<file path="config.mk">
export PLATFORM = ihp-sg13g2
export DESIGN_NAME = mod_amplitude_core
export DESIGN_NICKNAME = d
export VERILOG_FILES = /design/src/rtl/mod_amplitude_core.sv
export SDC_FILE = /design/constraint.sdc
export NUM_CORES = 1
export LEC_CHECK = 0
export BUFFER_PORTS_ARGS = -buffer_cell sg13g2_buf_2
export CAP_MARGIN = 20
export CORE_MARGIN = 18
export CORE_UTILIZATION = 55
export DETAILED_ROUTE_END_ITERATION = 12
export GPL_ROUTABILITY_DRIVEN = 0
export PLACE_DENSITY = 0.72
export SYNTH_ARGS = -nofsm -noshare
export SYNTH_HDL_FRONTEND = slang
export SYNTH_SLANG_ARGS = --single-unit
</file>
<file path="constraint.sdc">
create_clock -name clk -period 5.7 [get_ports clk]
set_input_delay 0.285 -clock clk [delete_from_list [all_inputs] [get_ports clk]]
set_output_delay 0.285 -clock clk [all_outputs]
set_load 0.01 [all_outputs]
</file>
<file path="src/rtl/mod_amplitude_core.sv">
// Amplitude-modulated tone generator.
// A sine carrier (phase increment freq_i) is multiplied by a slow sine
// envelope (fixed increment MOD_INC) and offset to unsigned 8-bit PCM.
// Pipeline: accumulators -> LUT registers -> product/output register.
module mod_amplitude_core #(
   parameter int PHASE_W = 27,
   parameter int MOD_INC = 21
) (
   input  logic        clk,
   input  logic        rstn,
   input  logic [15:0] freq_i,
   output logic [7:0]  sample_data_o
);

   // First quadrant of round(127*sin(2*pi*k/256)), k = 0..64.
   function automatic logic [6:0] quarter_sine(input logic [6:0] a);
      logic [6:0] v;
      case (a)
         7'd0:  v = 7'd0;   7'd1:  v = 7'd3;   7'd2:  v = 7'd6;   7'd3:  v = 7'd9;
         7'd4:  v = 7'd12;  7'd5:  v = 7'd16;  7'd6:  v = 7'd19;  7'd7:  v = 7'd22;
         7'd8:  v = 7'd25;  7'd9:  v = 7'd28;  7'd10: v = 7'd31;  7'd11: v = 7'd34;
         7'd12: v = 7'd37;  7'd13: v = 7'd40;  7'd14: v = 7'd43;  7'd15: v = 7'd46;
         7'd16: v = 7'd49;  7'd17: v = 7'd51;  7'd18: v = 7'd54;  7'd19: v = 7'd57;
         7'd20: v = 7'd60;  7'd21: v = 7'd63;  7'd22: v = 7'd65;  7'd23: v = 7'd68;
         7'd24: v = 7'd71;  7'd25: v = 7'd73;  7'd26: v = 7'd76;  7'd27: v = 7'd78;
         7'd28: v = 7'd81;  7'd29: v = 7'd83;  7'd30: v = 7'd85;  7'd31: v = 7'd88;
         7'd32: v = 7'd90;  7'd33: v = 7'd92;  7'd34: v = 7'd94;  7'd35: v = 7'd96;
         7'd36: v = 7'd98;  7'd37: v = 7'd100; 7'd38: v = 7'd102; 7'd39: v = 7'd104;
         7'd40: v = 7'd106; 7'd41: v = 7'd107; 7'd42: v = 7'd109; 7'd43: v = 7'd111;
         7'd44: v = 7'd112; 7'd45: v = 7'd113; 7'd46: v = 7'd115; 7'd47: v = 7'd116;
         7'd48: v = 7'd117; 7'd49: v = 7'd118; 7'd50: v = 7'd120; 7'd51: v = 7'd121;
         7'd52: v = 7'd122; 7'd53: v = 7'd122; 7'd54: v = 7'd123; 7'd55: v = 7'd124;
         7'd56: v = 7'd125; 7'd57: v = 7'd125; 7'd58: v = 7'd126; 7'd59: v = 7'd126;
         7'd60: v = 7'd126; 7'd61: v = 7'd127; 7'd62: v = 7'd127; 7'd63: v = 7'd127;
         7'd64: v = 7'd127;
         default: v = 7'd0;
      endcase
      return v;
   endfunction

   // Full 256-point signed sine built from the quarter table by symmetry.
   function automatic logic signed [7:0] sine_lut(input logic [7:0] idx);
      logic [6:0]        addr;
      logic [6:0]        mag;
      logic signed [7:0] res;
      if (idx[6]) begin
         addr = 7'd64 - {1'b0, idx[5:0]};
      end else begin
         addr = {1'b0, idx[5:0]};
      end
      mag = quarter_sine(addr);
      if (idx[7]) begin
         res = -$signed({1'b0, mag});
      end else begin
         res = $signed({1'b0, mag});
      end
      return res;
   endfunction

   logic [PHASE_W-1:0] r_car_ph;
   logic [PHASE_W-1:0] r_mod_ph;
   logic signed [7:0]  r_car_ff;
   logic [8:0]         r_env_ff;

   logic signed [7:0]  w_car_lut;
   logic signed [7:0]  w_mod_lut;
   logic [8:0]         w_env;
   logic signed [15:0] w_car_ext;
   logic signed [15:0] w_env_ext;
   logic signed [15:0] w_prod;
   logic [7:0]         w_sample;
   logic               w_unused_lsb;

   assign w_car_lut = sine_lut(r_car_ph[PHASE_W-1 -: 8]);
   assign w_mod_lut = sine_lut(r_mod_ph[PHASE_W-1 -: 8]);
   // Envelope is the LFO sine lifted to 1..255; 9-bit wrap handles the offset.
   assign w_env     = {w_mod_lut[7], w_mod_lut} + 9'd128;

   // |car*env| <= 127*255, so a 16-bit signed product cannot overflow.
   assign w_car_ext = {{8{r_car_ff[7]}}, r_car_ff};
   assign w_env_ext = {7'd0, r_env_ff};
   assign w_prod    = w_car_ext * w_env_ext;
   // Bits 15:8 are the floor of p/256; adding 128 moves it to unsigned PCM.
   assign w_sample  = w_prod[15:8] + 8'd128;
   assign w_unused_lsb = ^w_prod[7:0];

   // Phase accumulators; silent modulo wrap keeps the LUT index continuous.
   always_ff @(posedge clk or negedge rstn) begin
      if (!rstn) begin
         r_car_ph <= '0;
         r_mod_ph <= '0;
      end else begin
         r_car_ph <= r_car_ph + PHASE_W'(freq_i);
         r_mod_ph <= r_mod_ph + PHASE_W'(MOD_INC);
      end
   end

   // Register carrier and envelope LUT outputs.
   always_ff @(posedge clk or negedge rstn) begin
      if (!rstn) begin
         r_car_ff <= 8'sd0;
         r_env_ff <= 9'd128;
      end else begin
         r_car_ff <= w_car_lut;
         r_env_ff <= w_env;
      end
   end

   // Register the modulated sample.
   always_ff @(posedge clk or negedge rstn) begin
      if (!rstn) begin
         sample_data_o <= 8'h80;
      end else begin
         sample_data_o <= w_sample;
      end
   end

endmodule

</file>
==> impl_metrics.json, run 1 <==
{
  "avgSynthCellArea_um2": 12.3,
  "drc": 0,
  "grt_usage": 0.0921,
  "tightestPinTransition_ns": 0.382,
  "cp.required_ns": 5.86,
  "num_rows": 43,
  "dpl.hpwl_um": 21800,
  "mostFrequentLayoutCells": "nand2_1 (165), o21ai_1 (133), nor2_1 (131)",
  "hold_viol": 0,
  "power.switching_mw": 1.02,
  "cts_buffers": 17,
  "fin_skew_ns": 0.00871,
  "yosys_register_bits": 78,
  "cp-startpoint": "r_env_ff[4]$_DFF_PN0_",
  "ys_warn_count": 1,
  "reg2regPathDepth": 15,
  "top_layer": "Metal5",
  "setup_viol": 0,
  "rsz0062_at_grt": "false",
  "die_width_um": 201,
  "status": "complete, but fails checks",
  "cts_setup_buffers": 0,
  "grt_max_degree": 17,
  "arrival_ns": 3.13,
  "insertion_delay_ns": 0.29,
  "fillers": 1521,
  "port_buffers": 25,
  "fin_setup_tns_ns": 0,
  "max_cap_violations": 0,
  "grt_pass1_vias": 7976,
  "start_kind": "register",
  "p_seq_frac": 0.353,
  "cellLeakagePower_nw": 745,
  "die-area_mm2": 0.0403,
  "drt_wl_total_um": 27800,
  "area_delta_synth_final_pct": 6.00,
  "min_to": "r_car_ph[0]$_DFF_PN0_",
  "metal3_length_um": 12100,
  "clkSlewWorstSetupHoldPaths_ns": 0.03,
  "setup_slack_ns": 2.73,
  "wl_metal4_um": 881,
  "cts_tree": "done",
  "r2r_start": "r_env_ff[4]$_DFF_PN0_",
  "r2r_slack_ns": 2.73,
  "relSlewSlack": 0.848,
  "ys.flop_type": "dfrbpq_1",
  "fin_nets": 1284,
  "die_y_um": 201,
  "critPathMaxFanout": 8,
  "ys_types": 36,
  "ir_drop_mv": 4.76,
  "metal2_length_um": 14700,
  "dp_slack_ns": 2.79,
  "comb_power_share": 0.446,
  "initialDrtViolationCount": 512,
  "rr_endpoint": "sample_data_o[6]$_DFF_PN0_",
  "wl_per_cell_um": 21.9,
  "antenna_cells": 0,
  "cts_sinks": 78,
  "power.share.clock": 0.200,
  "violations": "fanout limit",
  "seq_area_frac_synth": 0.256,
  "path_class": "register to register",
  "synthesis.nets": 1228,
  "floorplan.io_pins": 26,
  "drt_pass1_iterations": 4,
  "timing.final.crit_share": 0.520,
  "holdPathStages": 2,
  "min-delay-start": "freq_i[0]",
  "timing.fmax_mhz": 337,
  "endpoint_kind": "register",
  "synth_cells": 1210,
  "grt_overflow": 0,
  "taps": 0,
  "h-tree-depth": 4,
  "clockBufferDepth": 2,
  "core_area_mm2": 0.0267,
  "p_sw_frac": 0.346,
  "cts_resized": 0,
  "drive_gt1_frac": 0.0395,
  "vias_per_cell": 6.51,
  "cts-root-buf": "buf_8",
  "antenna_found_initial": 0,
  "final_common_cell": "nand2_1",
  "syn_area_mm2": 0.0149,
  "intPower_mw": 1.93,
  "start_util": 0.559,
  "whs_ns": 0.172,
  "postRouteAntennaNets": 0,
  "grt_pass1_wl_um": 45600,
  "hp-class": "input pin to register",
  "pwr_density_cell_mw_per_mm2": 187,
  "num_vias": 8244,
  "drv_fanout": 1,
  "holdBufCountCts": 0,
  "fin_crit_ns": 2.97,
  "slew_violations": 0
}
-- layer usage --
layer   global-route usage  up-vias
Metal1                   -     4302
Metal5                   0        -
Metal4            0.000440        4
Metal2               0.234     3747
Metal3               0.143      191
-- area by class of cell --
| class | instances | area (um2) | share of cell area |
|---|---|---|---|
| Timing Repair Buffer | 128 | 974 | 0.0616 |
| Clock inverter | 2 | 10.9 | 0.000688 |
| Inverter | 43 | 236 | 0.0149 |
| Sequential cell | 78 | 3820 | 0.241 |
| Multi-Input combinational cell | 998 | 10000 | 0.634 |
| Clock buffer | 17 | 749 | 0.0474 |
-- metrics by stage --
stage	utilization	area [um2]	power, mW	std cells
floorplan	-	14900	2.10	1210
global placement	0.565	15100	2.32	1247
detailed placement	0.565	15100	2.35	1247
CTS	0.593	15800	2.96	1266
global route	0.593	15800	3.14	1266
finish	0.593	15800	2.96	1266
-- worst max path at each step --
stage	end	cells past startpoint
6_report	sample_data_o[6]$_DFF_PN0_	15
5_1_grt	sample_data_o[6]$_DFF_PN0_	15
4_1_cts	sample_data_o[6]$_DFF_PN0_	15
3_5_place_dp	sample_data_o[6]$_DFF_PN0_	15
3_3_place_gp	sample_data_o[6]$_DFF_PN0_	15
2_1_floorplan	sample_data_o[6]$_DFF_PN0_	16
-- registers in the layout (all words and copies together) (netlist names) --
| name | flops |
|---|---|
| sample_data_o | 8 |
| r_car_ff | 8 |
| r_env_ff | 8 |
| r_mod_ph | 27 |
| r_car_ph | 27 |
-- power by group through the flow --
stage / registers, mW / clock network (mW) / logic [mW]
floorplan: 1.02 / 0 / 1.08
global placement: 1.05 / 0 / 1.27
detailed placement: 1.05 / 0 / 1.30
CTS: 1.05 / 0.604 / 1.31
global route: 1.06 / 0.623 / 1.46
finish: 1.05 / 0.593 / 1.32
-- logic make-up (layout without fill, tap and decap cells) --
group,count (synthesis),count (layout),share of synthesized area
AND/OR/NAND/NOR,486,486,0.267
XOR/XNOR,169,169,0.164
multiplexers,9,9,0.0109
AO/OA/AOI/OAI,334,334,0.230
flip-flops,78,78,0.256
buffers and inverters,134,190,0.0720
-- critical path, cell delays in order (launching register included) --
cell      delay [ns]
dfrbpq_1        0.24
buf_1           0.19
nand2_1         0.14
xnor2_1         0.13
xnor2_1         0.20
xor2_1          0.17
xnor2_1         0.16
xnor2_1         0.17
xnor2_1         0.13
a221oi_1        0.27
a221oi_1        0.22
o21ai_1         0.28
a21oi_2         0.17
a221oi_1        0.16
nand2b_1        0.11
nand3_1         0.10
-- cells in the mapped netlist (30+ instances only) --
library cell	number	area share
o21ai_1	133	0.081
a21o_1	30	0.026
xor2_1	54	0.053
xnor2_1	115	0.11
nand2_1	165	0.080
dfrbpq_1	78	0.26
a221oi_1	39	0.038
nor2_1	131	0.064
buf_1	70	0.034
a22oi_1	40	0.029
inv_1	42	0.015
nand3_1	38	0.023
a21oi_1	91	0.055
No activity file was read; power rests on OpenSTA's default activity.
==> inputs of run 2 (changes only) <==
Settings changed: ABC_AREA from default to 1, PLACE_DENSITY 0.72 to 0.73.
Clock period 5.7 ns to 2.87 ns, I/O delays scaled along.
==> run 2 against run 1 <==
Net effect:
- the flow still finishes with violations (fanout limit)
- critical endpoint unchanged
- clock skew is 0.0054 ns higher
- synthesized cell count down 19%
- combinational power decreased by 5%
- die area is 14% lower
- hold slack worse by 0.092 ns
- clock-buffer cell count unchanged
- largest power group is now sequential cells
- cell area shrank 17%
- register-to-register slack got worse by 2.3 ns
- setup slack got worse by 2.3 ns
==> impl_metrics.json, run 2 <==
{
  "cts_resized": 0,
  "setup_viol": 0,
  "clockBufferDepth": 2,
  "violations": "fanout limit",
  "taps": 0,
  "final_common_cell": "nand2_1",
  "num_rows": 39,
  "pwr_density_cell_mw_per_mm2": 336,
  "status": "complete, but fails checks",
  "dpl.hpwl_um": 14300,
  "max_cap_violations": 0,
  "hp-class": "input pin to async pin",
  "fin_skew_ns": 0.0141,
  "port_buffers": 25,
  "drc": 0,
  "cts_buffers": 17,
  "grt_pass1_vias": 5727,
  "hold_viol": 0,
  "seq_area_frac_synth": 0.308,
  "drt_wl_total_um": 17800,
  "grt_pass1_wl_um": 30400,
  "clkSlewWorstSetupHoldPaths_ns": 0.03,
  "synth_cells": 982,
  "mostFrequentLayoutCells": "nand2_1 (194), xnor2_1 (108), inv_1 (106)",
  "ir_drop_mv": 6.37,
  "slew_violations": 0,
  "die-area_mm2": 0.0346,
  "critPathMaxFanout": 6,
  "r2r_start": "r_env_ff[2]$_DFF_PN0_",
  "antenna_found_initial": 0,
  "insertion_delay_ns": 0.30,
  "synth_top_area_share": 0.308,
  "rsz0062_at_grt": "false",
  "endpoint_kind": "register",
  "relSlewSlack": 0.845,
  "ys.flop_type": "dfrbpq_1",
  "start_kind": "register",
  "drive_gt1_frac": 0.113,
  "cellLeakagePower_nw": 632,
  "num_vias": 5813,
  "antenna_cells": 0,
  "vias_per_cell": 5.68,
  "fin_crit_ns": 2.40,
  "syn_area_mm2": 0.0124,
  "synth_most_common_cell": "nand2_1",
  "die_y_um": 186,
  "synth_top_cell_by_area": "dfrbpq_1",
  "h-tree-depth": 4,
  "cts-root-buf": "buf_8",
  "fin_setup_tns_ns": 0,
  "grt_overflow": 0,
  "avgSynthCellArea_um2": 12.6,
  "floorplan.io_pins": 26,
  "placed_cells": 1003,
  "ys_warn_count": 1,
  "core_area_mm2": 0.0221,
  "wl_per_cell_um": 17.4,
  "tightestPinTransition_ns": 0.388,
  "synthTopCellsByCount": "nand2_1 (194), xnor2_1 (108), inv_1 (104), nor2_1 (87), dfrbpq_1 (78)",
  "reg2regPathDepth": 22,
  "drv_fanout": 1,
  "cp-startpoint": "r_env_ff[2]$_DFF_PN0_",
  "cts_sinks": 78,
  "die_width_um": 186,
  "synthesis.nets": 1000,
  "whs_ns": 0.0802,
  "start_util": 0.561,
  "arrival_ns": 2.57,
  "initialDrtViolationCount": 274,
  "ys_types": 34,
  "postRouteAntennaNets": 0,
  "drt_pass1_iterations": 4,
  "cp.required_ns": 3.04,
  "cts_tree": "done",
  "area_delta_synth_final_pct": 5.51,
  "grt_max_degree": 17,
  "synthTopCellsByArea": "dfrbpq_1 (31%), xnor2_1 (13%), nand2_1 (11%), nor2_1 (5.1%), inv_1 (4.6%)",
  "fin_nets": 1041,
  "timing.fmax_mhz": 416,
  "path_class": "register to register",
  "grt_usage": 0.0730,
  "final_cell_count_no_fill": 1023,
  "yosys_register_bits": 78,
  "reg.largest.list": "r_car_ph (27), r_mod_ph (27)",
  "timing.final.crit_share": 0.838
}
-- run 2: layout make-up --
| cell class | count | area (um2) |
|---|---|---|
| clock inverter | 2 | 10.9 |
| fill | 1229 | 9000 |
| inverter | 116 | 679 |
| clock buffer | 17 | 749 |
| multi-input combinational | 759 | 7390 |
| sequential | 78 | 3820 |
| timing repair buffer | 51 | 425 |
-- run 2: worst paths after layout --
path | end | slack (ns)
worst max-delay path | sample_data_o[6]$_DFF_PN0_ | 0.47
worst min-delay path | r_car_ff[0]$_DFF_PN0_ | 0.08
worst max register to register | sample_data_o[6]$_DFF_PN0_ | 0.47
worst min register to register | r_mod_ph[0]$_DFF_PN0_ | 0.26
max in group asynchronous | r_mod_ph[11]$_DFF_PN0_ | 2.03
min in group clk | r_car_ph[1]$_DFF_PN0_ | 0.09
-- run 2: cell families after synthesis --
family	Yosys count	share of synthesized area
compound gates	142	0.111
simple gates	472	0.315
buf+inv	145	0.0953
xor+xnor	145	0.170
flops	78	0.308
-- run 2: worst max-delay path, cell delays in order, from the launching register on --
cell	delay, ns
dfrbpq_1	0.22
buf_1	0.17
nand2_2	0.09
xnor2_1	0.19
xnor2_1	0.16
nand2_2	0.07
nand2_1	0.05
nand2b_2	0.07
nand2_2	0.05
xnor2_1	0.15
inv_1	0.06
o21ai_1	0.14
xnor2_1	0.17
xnor2_1	0.18
inv_2	0.06
nor2_2	0.08
nand2_2	0.07
nand2_2	0.04
nand2_2	0.05
nand2_2	0.04
nand2_2	0.05
nand2_2	0.03
xnor2_1	0.08
-- run 2: where the power goes --
group,internal (mW),switching (mW)
Clock,0.835,0.347
Sequential,1.84,0.126
Combinational,0.516,0.734
Total,3.19,1.21
-- run 2: what timing repair did --
| action | in CTS | in global routing |
|---|---|---|
| endpoints found under the hold margin | 1 | 0 |
| setup buffers | 0 | 0 |
| hold buffers | 1 | 0 |
-- run 2: metrics by stage --
stage	power, mW	util	setup slack, ns	instance area (um2)
final	4.40	0.592	0.466	13100
after global routing	4.64	0.592	0.143	13100
after CTS	4.42	0.592	0.471	13100
after detailed placement	3.22	0.557	0.501	12300
after global placement	3.20	0.557	0.566	12300
after floorplan	3.02	-	0.749	12400
-- run 2: metal layers --
layer	up-vias	GRT usage	wire, um
Metal4	2	0.000519	534
Metal5	-	0	14
Metal2	2468	0.184	9730
Metal3	111	0.115	7480
Metal1	3232	-	-
==> inputs of run 3 (changes only) <==
Settings changed: ABC_AREA 1 to 0, PLACE_DENSITY 0.73 to 0.75.
Clock period 2.87 ns to 2 ns, I/O delays scaled along.
==> run 3 against run 2 <==
Net effect:
- clock skew is 0.0031 ns lower
- die area is 16% higher
- highest routed layer unchanged
- fmax decreased by 6.6%
- critical path type unchanged
- global-route usage rose by 4.5 points
- the run ends with fanout limit, setup timing unresolved
- clock-buffer cell count up 13
- via count grew 85%
- core utilization up 14 points
- combinational power grew to 4.3 times the previous value
- cell area is 49% higher
- clock power up 58%
- first-iteration DRC count rose to 3.6 times the previous value
- routed wire length up 120%
==> impl_metrics.json, run 3 (synthesized netlist as in run 1, its figures left out) <==
{
  "holdPathStages": 3,
  "whs_ns": 0.0525,
  "grt_pass1_wl_um": 57300,
  "clockBufferDepth": 2,
  "fin_nets": 1667,
  "drv_fanout": 1,
  "power.switching_mw": 3.72,
  "rr_endpoint": "sample_data_o[6]$_DFF_PN0_",
  "timing.fmax_mhz": 388,
  "timing.final.crit_share": 1.29,
  "start_util": 0.559,
  "cts_tree": "done",
  "setup_slack_ns": -0.575,
  "p_sw_frac": 0.361,
  "metal3_length_um": 14700,
  "path_class": "register to register",
  "die-area_mm2": 0.0403,
  "fillers": 1208,
  "num_vias": 10700,
  "max_cap_violations": 0,
  "drive_gt1_frac": 0.131,
  "initialDrtViolationCount": 983,
  "setup_viol": 28,
  "insertion_delay_ns": 0.31,
  "start_kind": "register",
  "drt_pass1_iterations": 5,
  "metal2_length_um": 19500,
  "wl_metal4_um": 5160,
  "violations": "fanout limit, setup timing",
  "critPathMaxFanout": 6,
  "fin_crit_ns": 2.58,
  "power.share.clock": 0.182,
  "comb_power_share": 0.524,
  "clkSlewWorstSetupHoldPaths_ns": 0.03,
  "relSlewSlack": 0.868,
  "min_to": "r_car_ph[13]$_DFF_PN0_",
  "final_common_cell": "buf_1",
  "r2r_slack_ns": -0.58,
  "reg2regPathDepth": 21,
  "worst-path-buf-inv": 6,
  "grt_overflow": 0,
  "die_y_um": 201,
  "r2r_start": "r_env_ff[2]$_DFF_PN0_",
  "pwr_density_cell_mw_per_mm2": 527,
  "h-tree-depth": 4,
  "die_width_um": 201,
  "slew_violations": 0,
  "antenna_cells": 0,
  "tightestPinTransition_ns": 0.330,
  "critical_path_cell_count": 21,
  "cts-root-buf": "buf_8",
  "dpl.hpwl_um": 23800,
  "grt_max_degree": 17,
  "critical-path-slowest-cell": "dfrbpq_2",
  "wl_per_cell_um": 23.7,
  "ir_drop_mv": 13.2,
  "drc": 0,
  "endpoint_kind": "register",
  "mostFrequentLayoutCells": "buf_1 (411), nand2_1 (150), o21ai_1 (133)",
  "p_seq_frac": 0.294,
  "num_rows": 43,
  "cts_buffers": 17,
  "core_area_mm2": 0.0267,
  "port_buffers": 25,
  "taps": 0,
  "hold_viol": 0,
  "path_cells": "buf_8 > buf_2 > nor2b_1 > a22oi_1 > buf_1 > nand3_1 > nand3_1 > o21ai_1 > buf_1 > nor3_1 > nor3_1 > or3_1 > nand3_1 > a221oi_1 > buf_1 > o21ai_1 > a21oi_2 > buf_1 > nor2_1 > o21ai_1 > nand3_1",
  "dp_slack_ns": -0.454,
  "rsz0062_at_grt": "true",
  "min-delay-start": "freq_i[13]",
  "path_delay_family": "simple AND/OR/NAND/NOR gates",
  "drt_wl_total_um": 39500,
  "cellLeakagePower_nw": 593,
  "vias_per_cell": 6.46,
  "cp.required_ns": 2.17,
  "slowest_delay_ns": 0.23,
  "antenna_found_initial": 0,
  "grt_pass1_vias": 9587,
  "postRouteAntennaNets": 0,
  "intPower_mw": 6.58,
  "place_area_mm2": 0.0171,
  "design_area_mm2": 0.0195,
  "status": "complete, but fails checks",
  "grt_usage": 0.118,
  "hp-class": "input pin to register",
  "area_delta_synth_final_pct": 30.9,
  "arrival_ns": 2.75,
  "fin_skew_ns": 0.0110,
  "reg.largest.list": "r_car_ph (27), r_mod_ph (27)",
  "floorplan.io_pins": 26,
  "cts_sinks": 78
}
[run 3: cell types whose count changed in the layout (fill, tap and decap cells not counted), sizes merged, moves of 28 or more]
cell | before | now
nand2 | 226 | 167
nor2 | 101 | 133
o21ai | 55 | 133
inv | 118 | 45
a221oi | 3 | 39
buf | 67 | 535
a22oi | 12 | 40
[run 3: routing by layer]
layer / track usage / vias to the layer above / part of all wire
Metal3: 0.165 / 773 / 0.37
Metal4: 0.0109 / 21 / 0.13
Metal1: - / 5104 / -
Metal5: 0 / - / 0.0029
Metal2: 0.314 / 4842 / 0.49
[run 3: how the worst max path moves through the flow]
stage	from	to	slack [ns]
2_1_floorplan	r_car_ff[0]$_DFF_PN0_	sample_data_o[6]$_DFF_PN0_	-0.29
3_3_place_gp	r_env_ff[2]$_DFF_PN0_	sample_data_o[6]$_DFF_PN0_	-0.35
3_5_place_dp	r_env_ff[2]$_DFF_PN0_	sample_data_o[6]$_DFF_PN0_	-0.45
4_1_cts	r_car_ff[4]$_DFF_PN0_	sample_data_o[6]$_DFF_PN0_	-0.38
5_1_grt	r_env_ff[2]$_DFF_PN0_	sample_data_o[6]$_DFF_PN0_	-0.74
6_report	r_env_ff[2]$_DFF_PN0_	sample_data_o[6]$_DFF_PN0_	-0.58
[run 3: power groups by stage]
stage	Combinational (mW)	Clock (mW)	Sequential, mW
2_1_floorplan	3.10	0	2.90
3_3_place_gp	4.26	0	2.97
3_5_place_dp	4.38	0	2.98
4_1_cts	4.79	1.85	2.97
5_1_grt	5.86	1.96	3.07
6_report	5.39	1.87	3.03
[run 3: tightest hold or removal path: stages]
cell and delay, ns:
buf_2 0.07, xor2_1 0.08, xnor2_1 0.06
[run 3: layout make-up]
type | instances | area (um2) | share of cell area
Clock inverter | 2 | 10.9 | 0.000557
Inverter | 43 | 249 | 0.0127
Sequential cell | 78 | 3860 | 0.198
Timing Repair Buffer | 511 | 4290 | 0.220
Multi-Input combinational cell | 998 | 10300 | 0.526
Clock buffer | 30 | 844 | 0.0432
[run 3: through the flow]
stage | TNS [ns] | power, mW | std cells | utilization
6_report | -8.63 | 10.3 | 1662 | 0.732
5_1_grt | -13.69 | 10.9 | 1662 | 0.732
4_1_cts | -2.56 | 9.62 | 1630 | 0.709
3_5_place_dp | -2.28 | 7.36 | 1496 | 0.641
3_3_place_gp | -1.45 | 7.23 | 1496 | 0.641
2_1_floorplan | -0.854 | 6.01 | 1210 | -
[run 3: timing repair]
item,CTS,global route
endpoints found under the setup margin,26,42
setup buffers,106,62
hold buffers,2,4
pin swaps,59,75
gates resized for setup,44,85
hold endpoints to repair,2,4
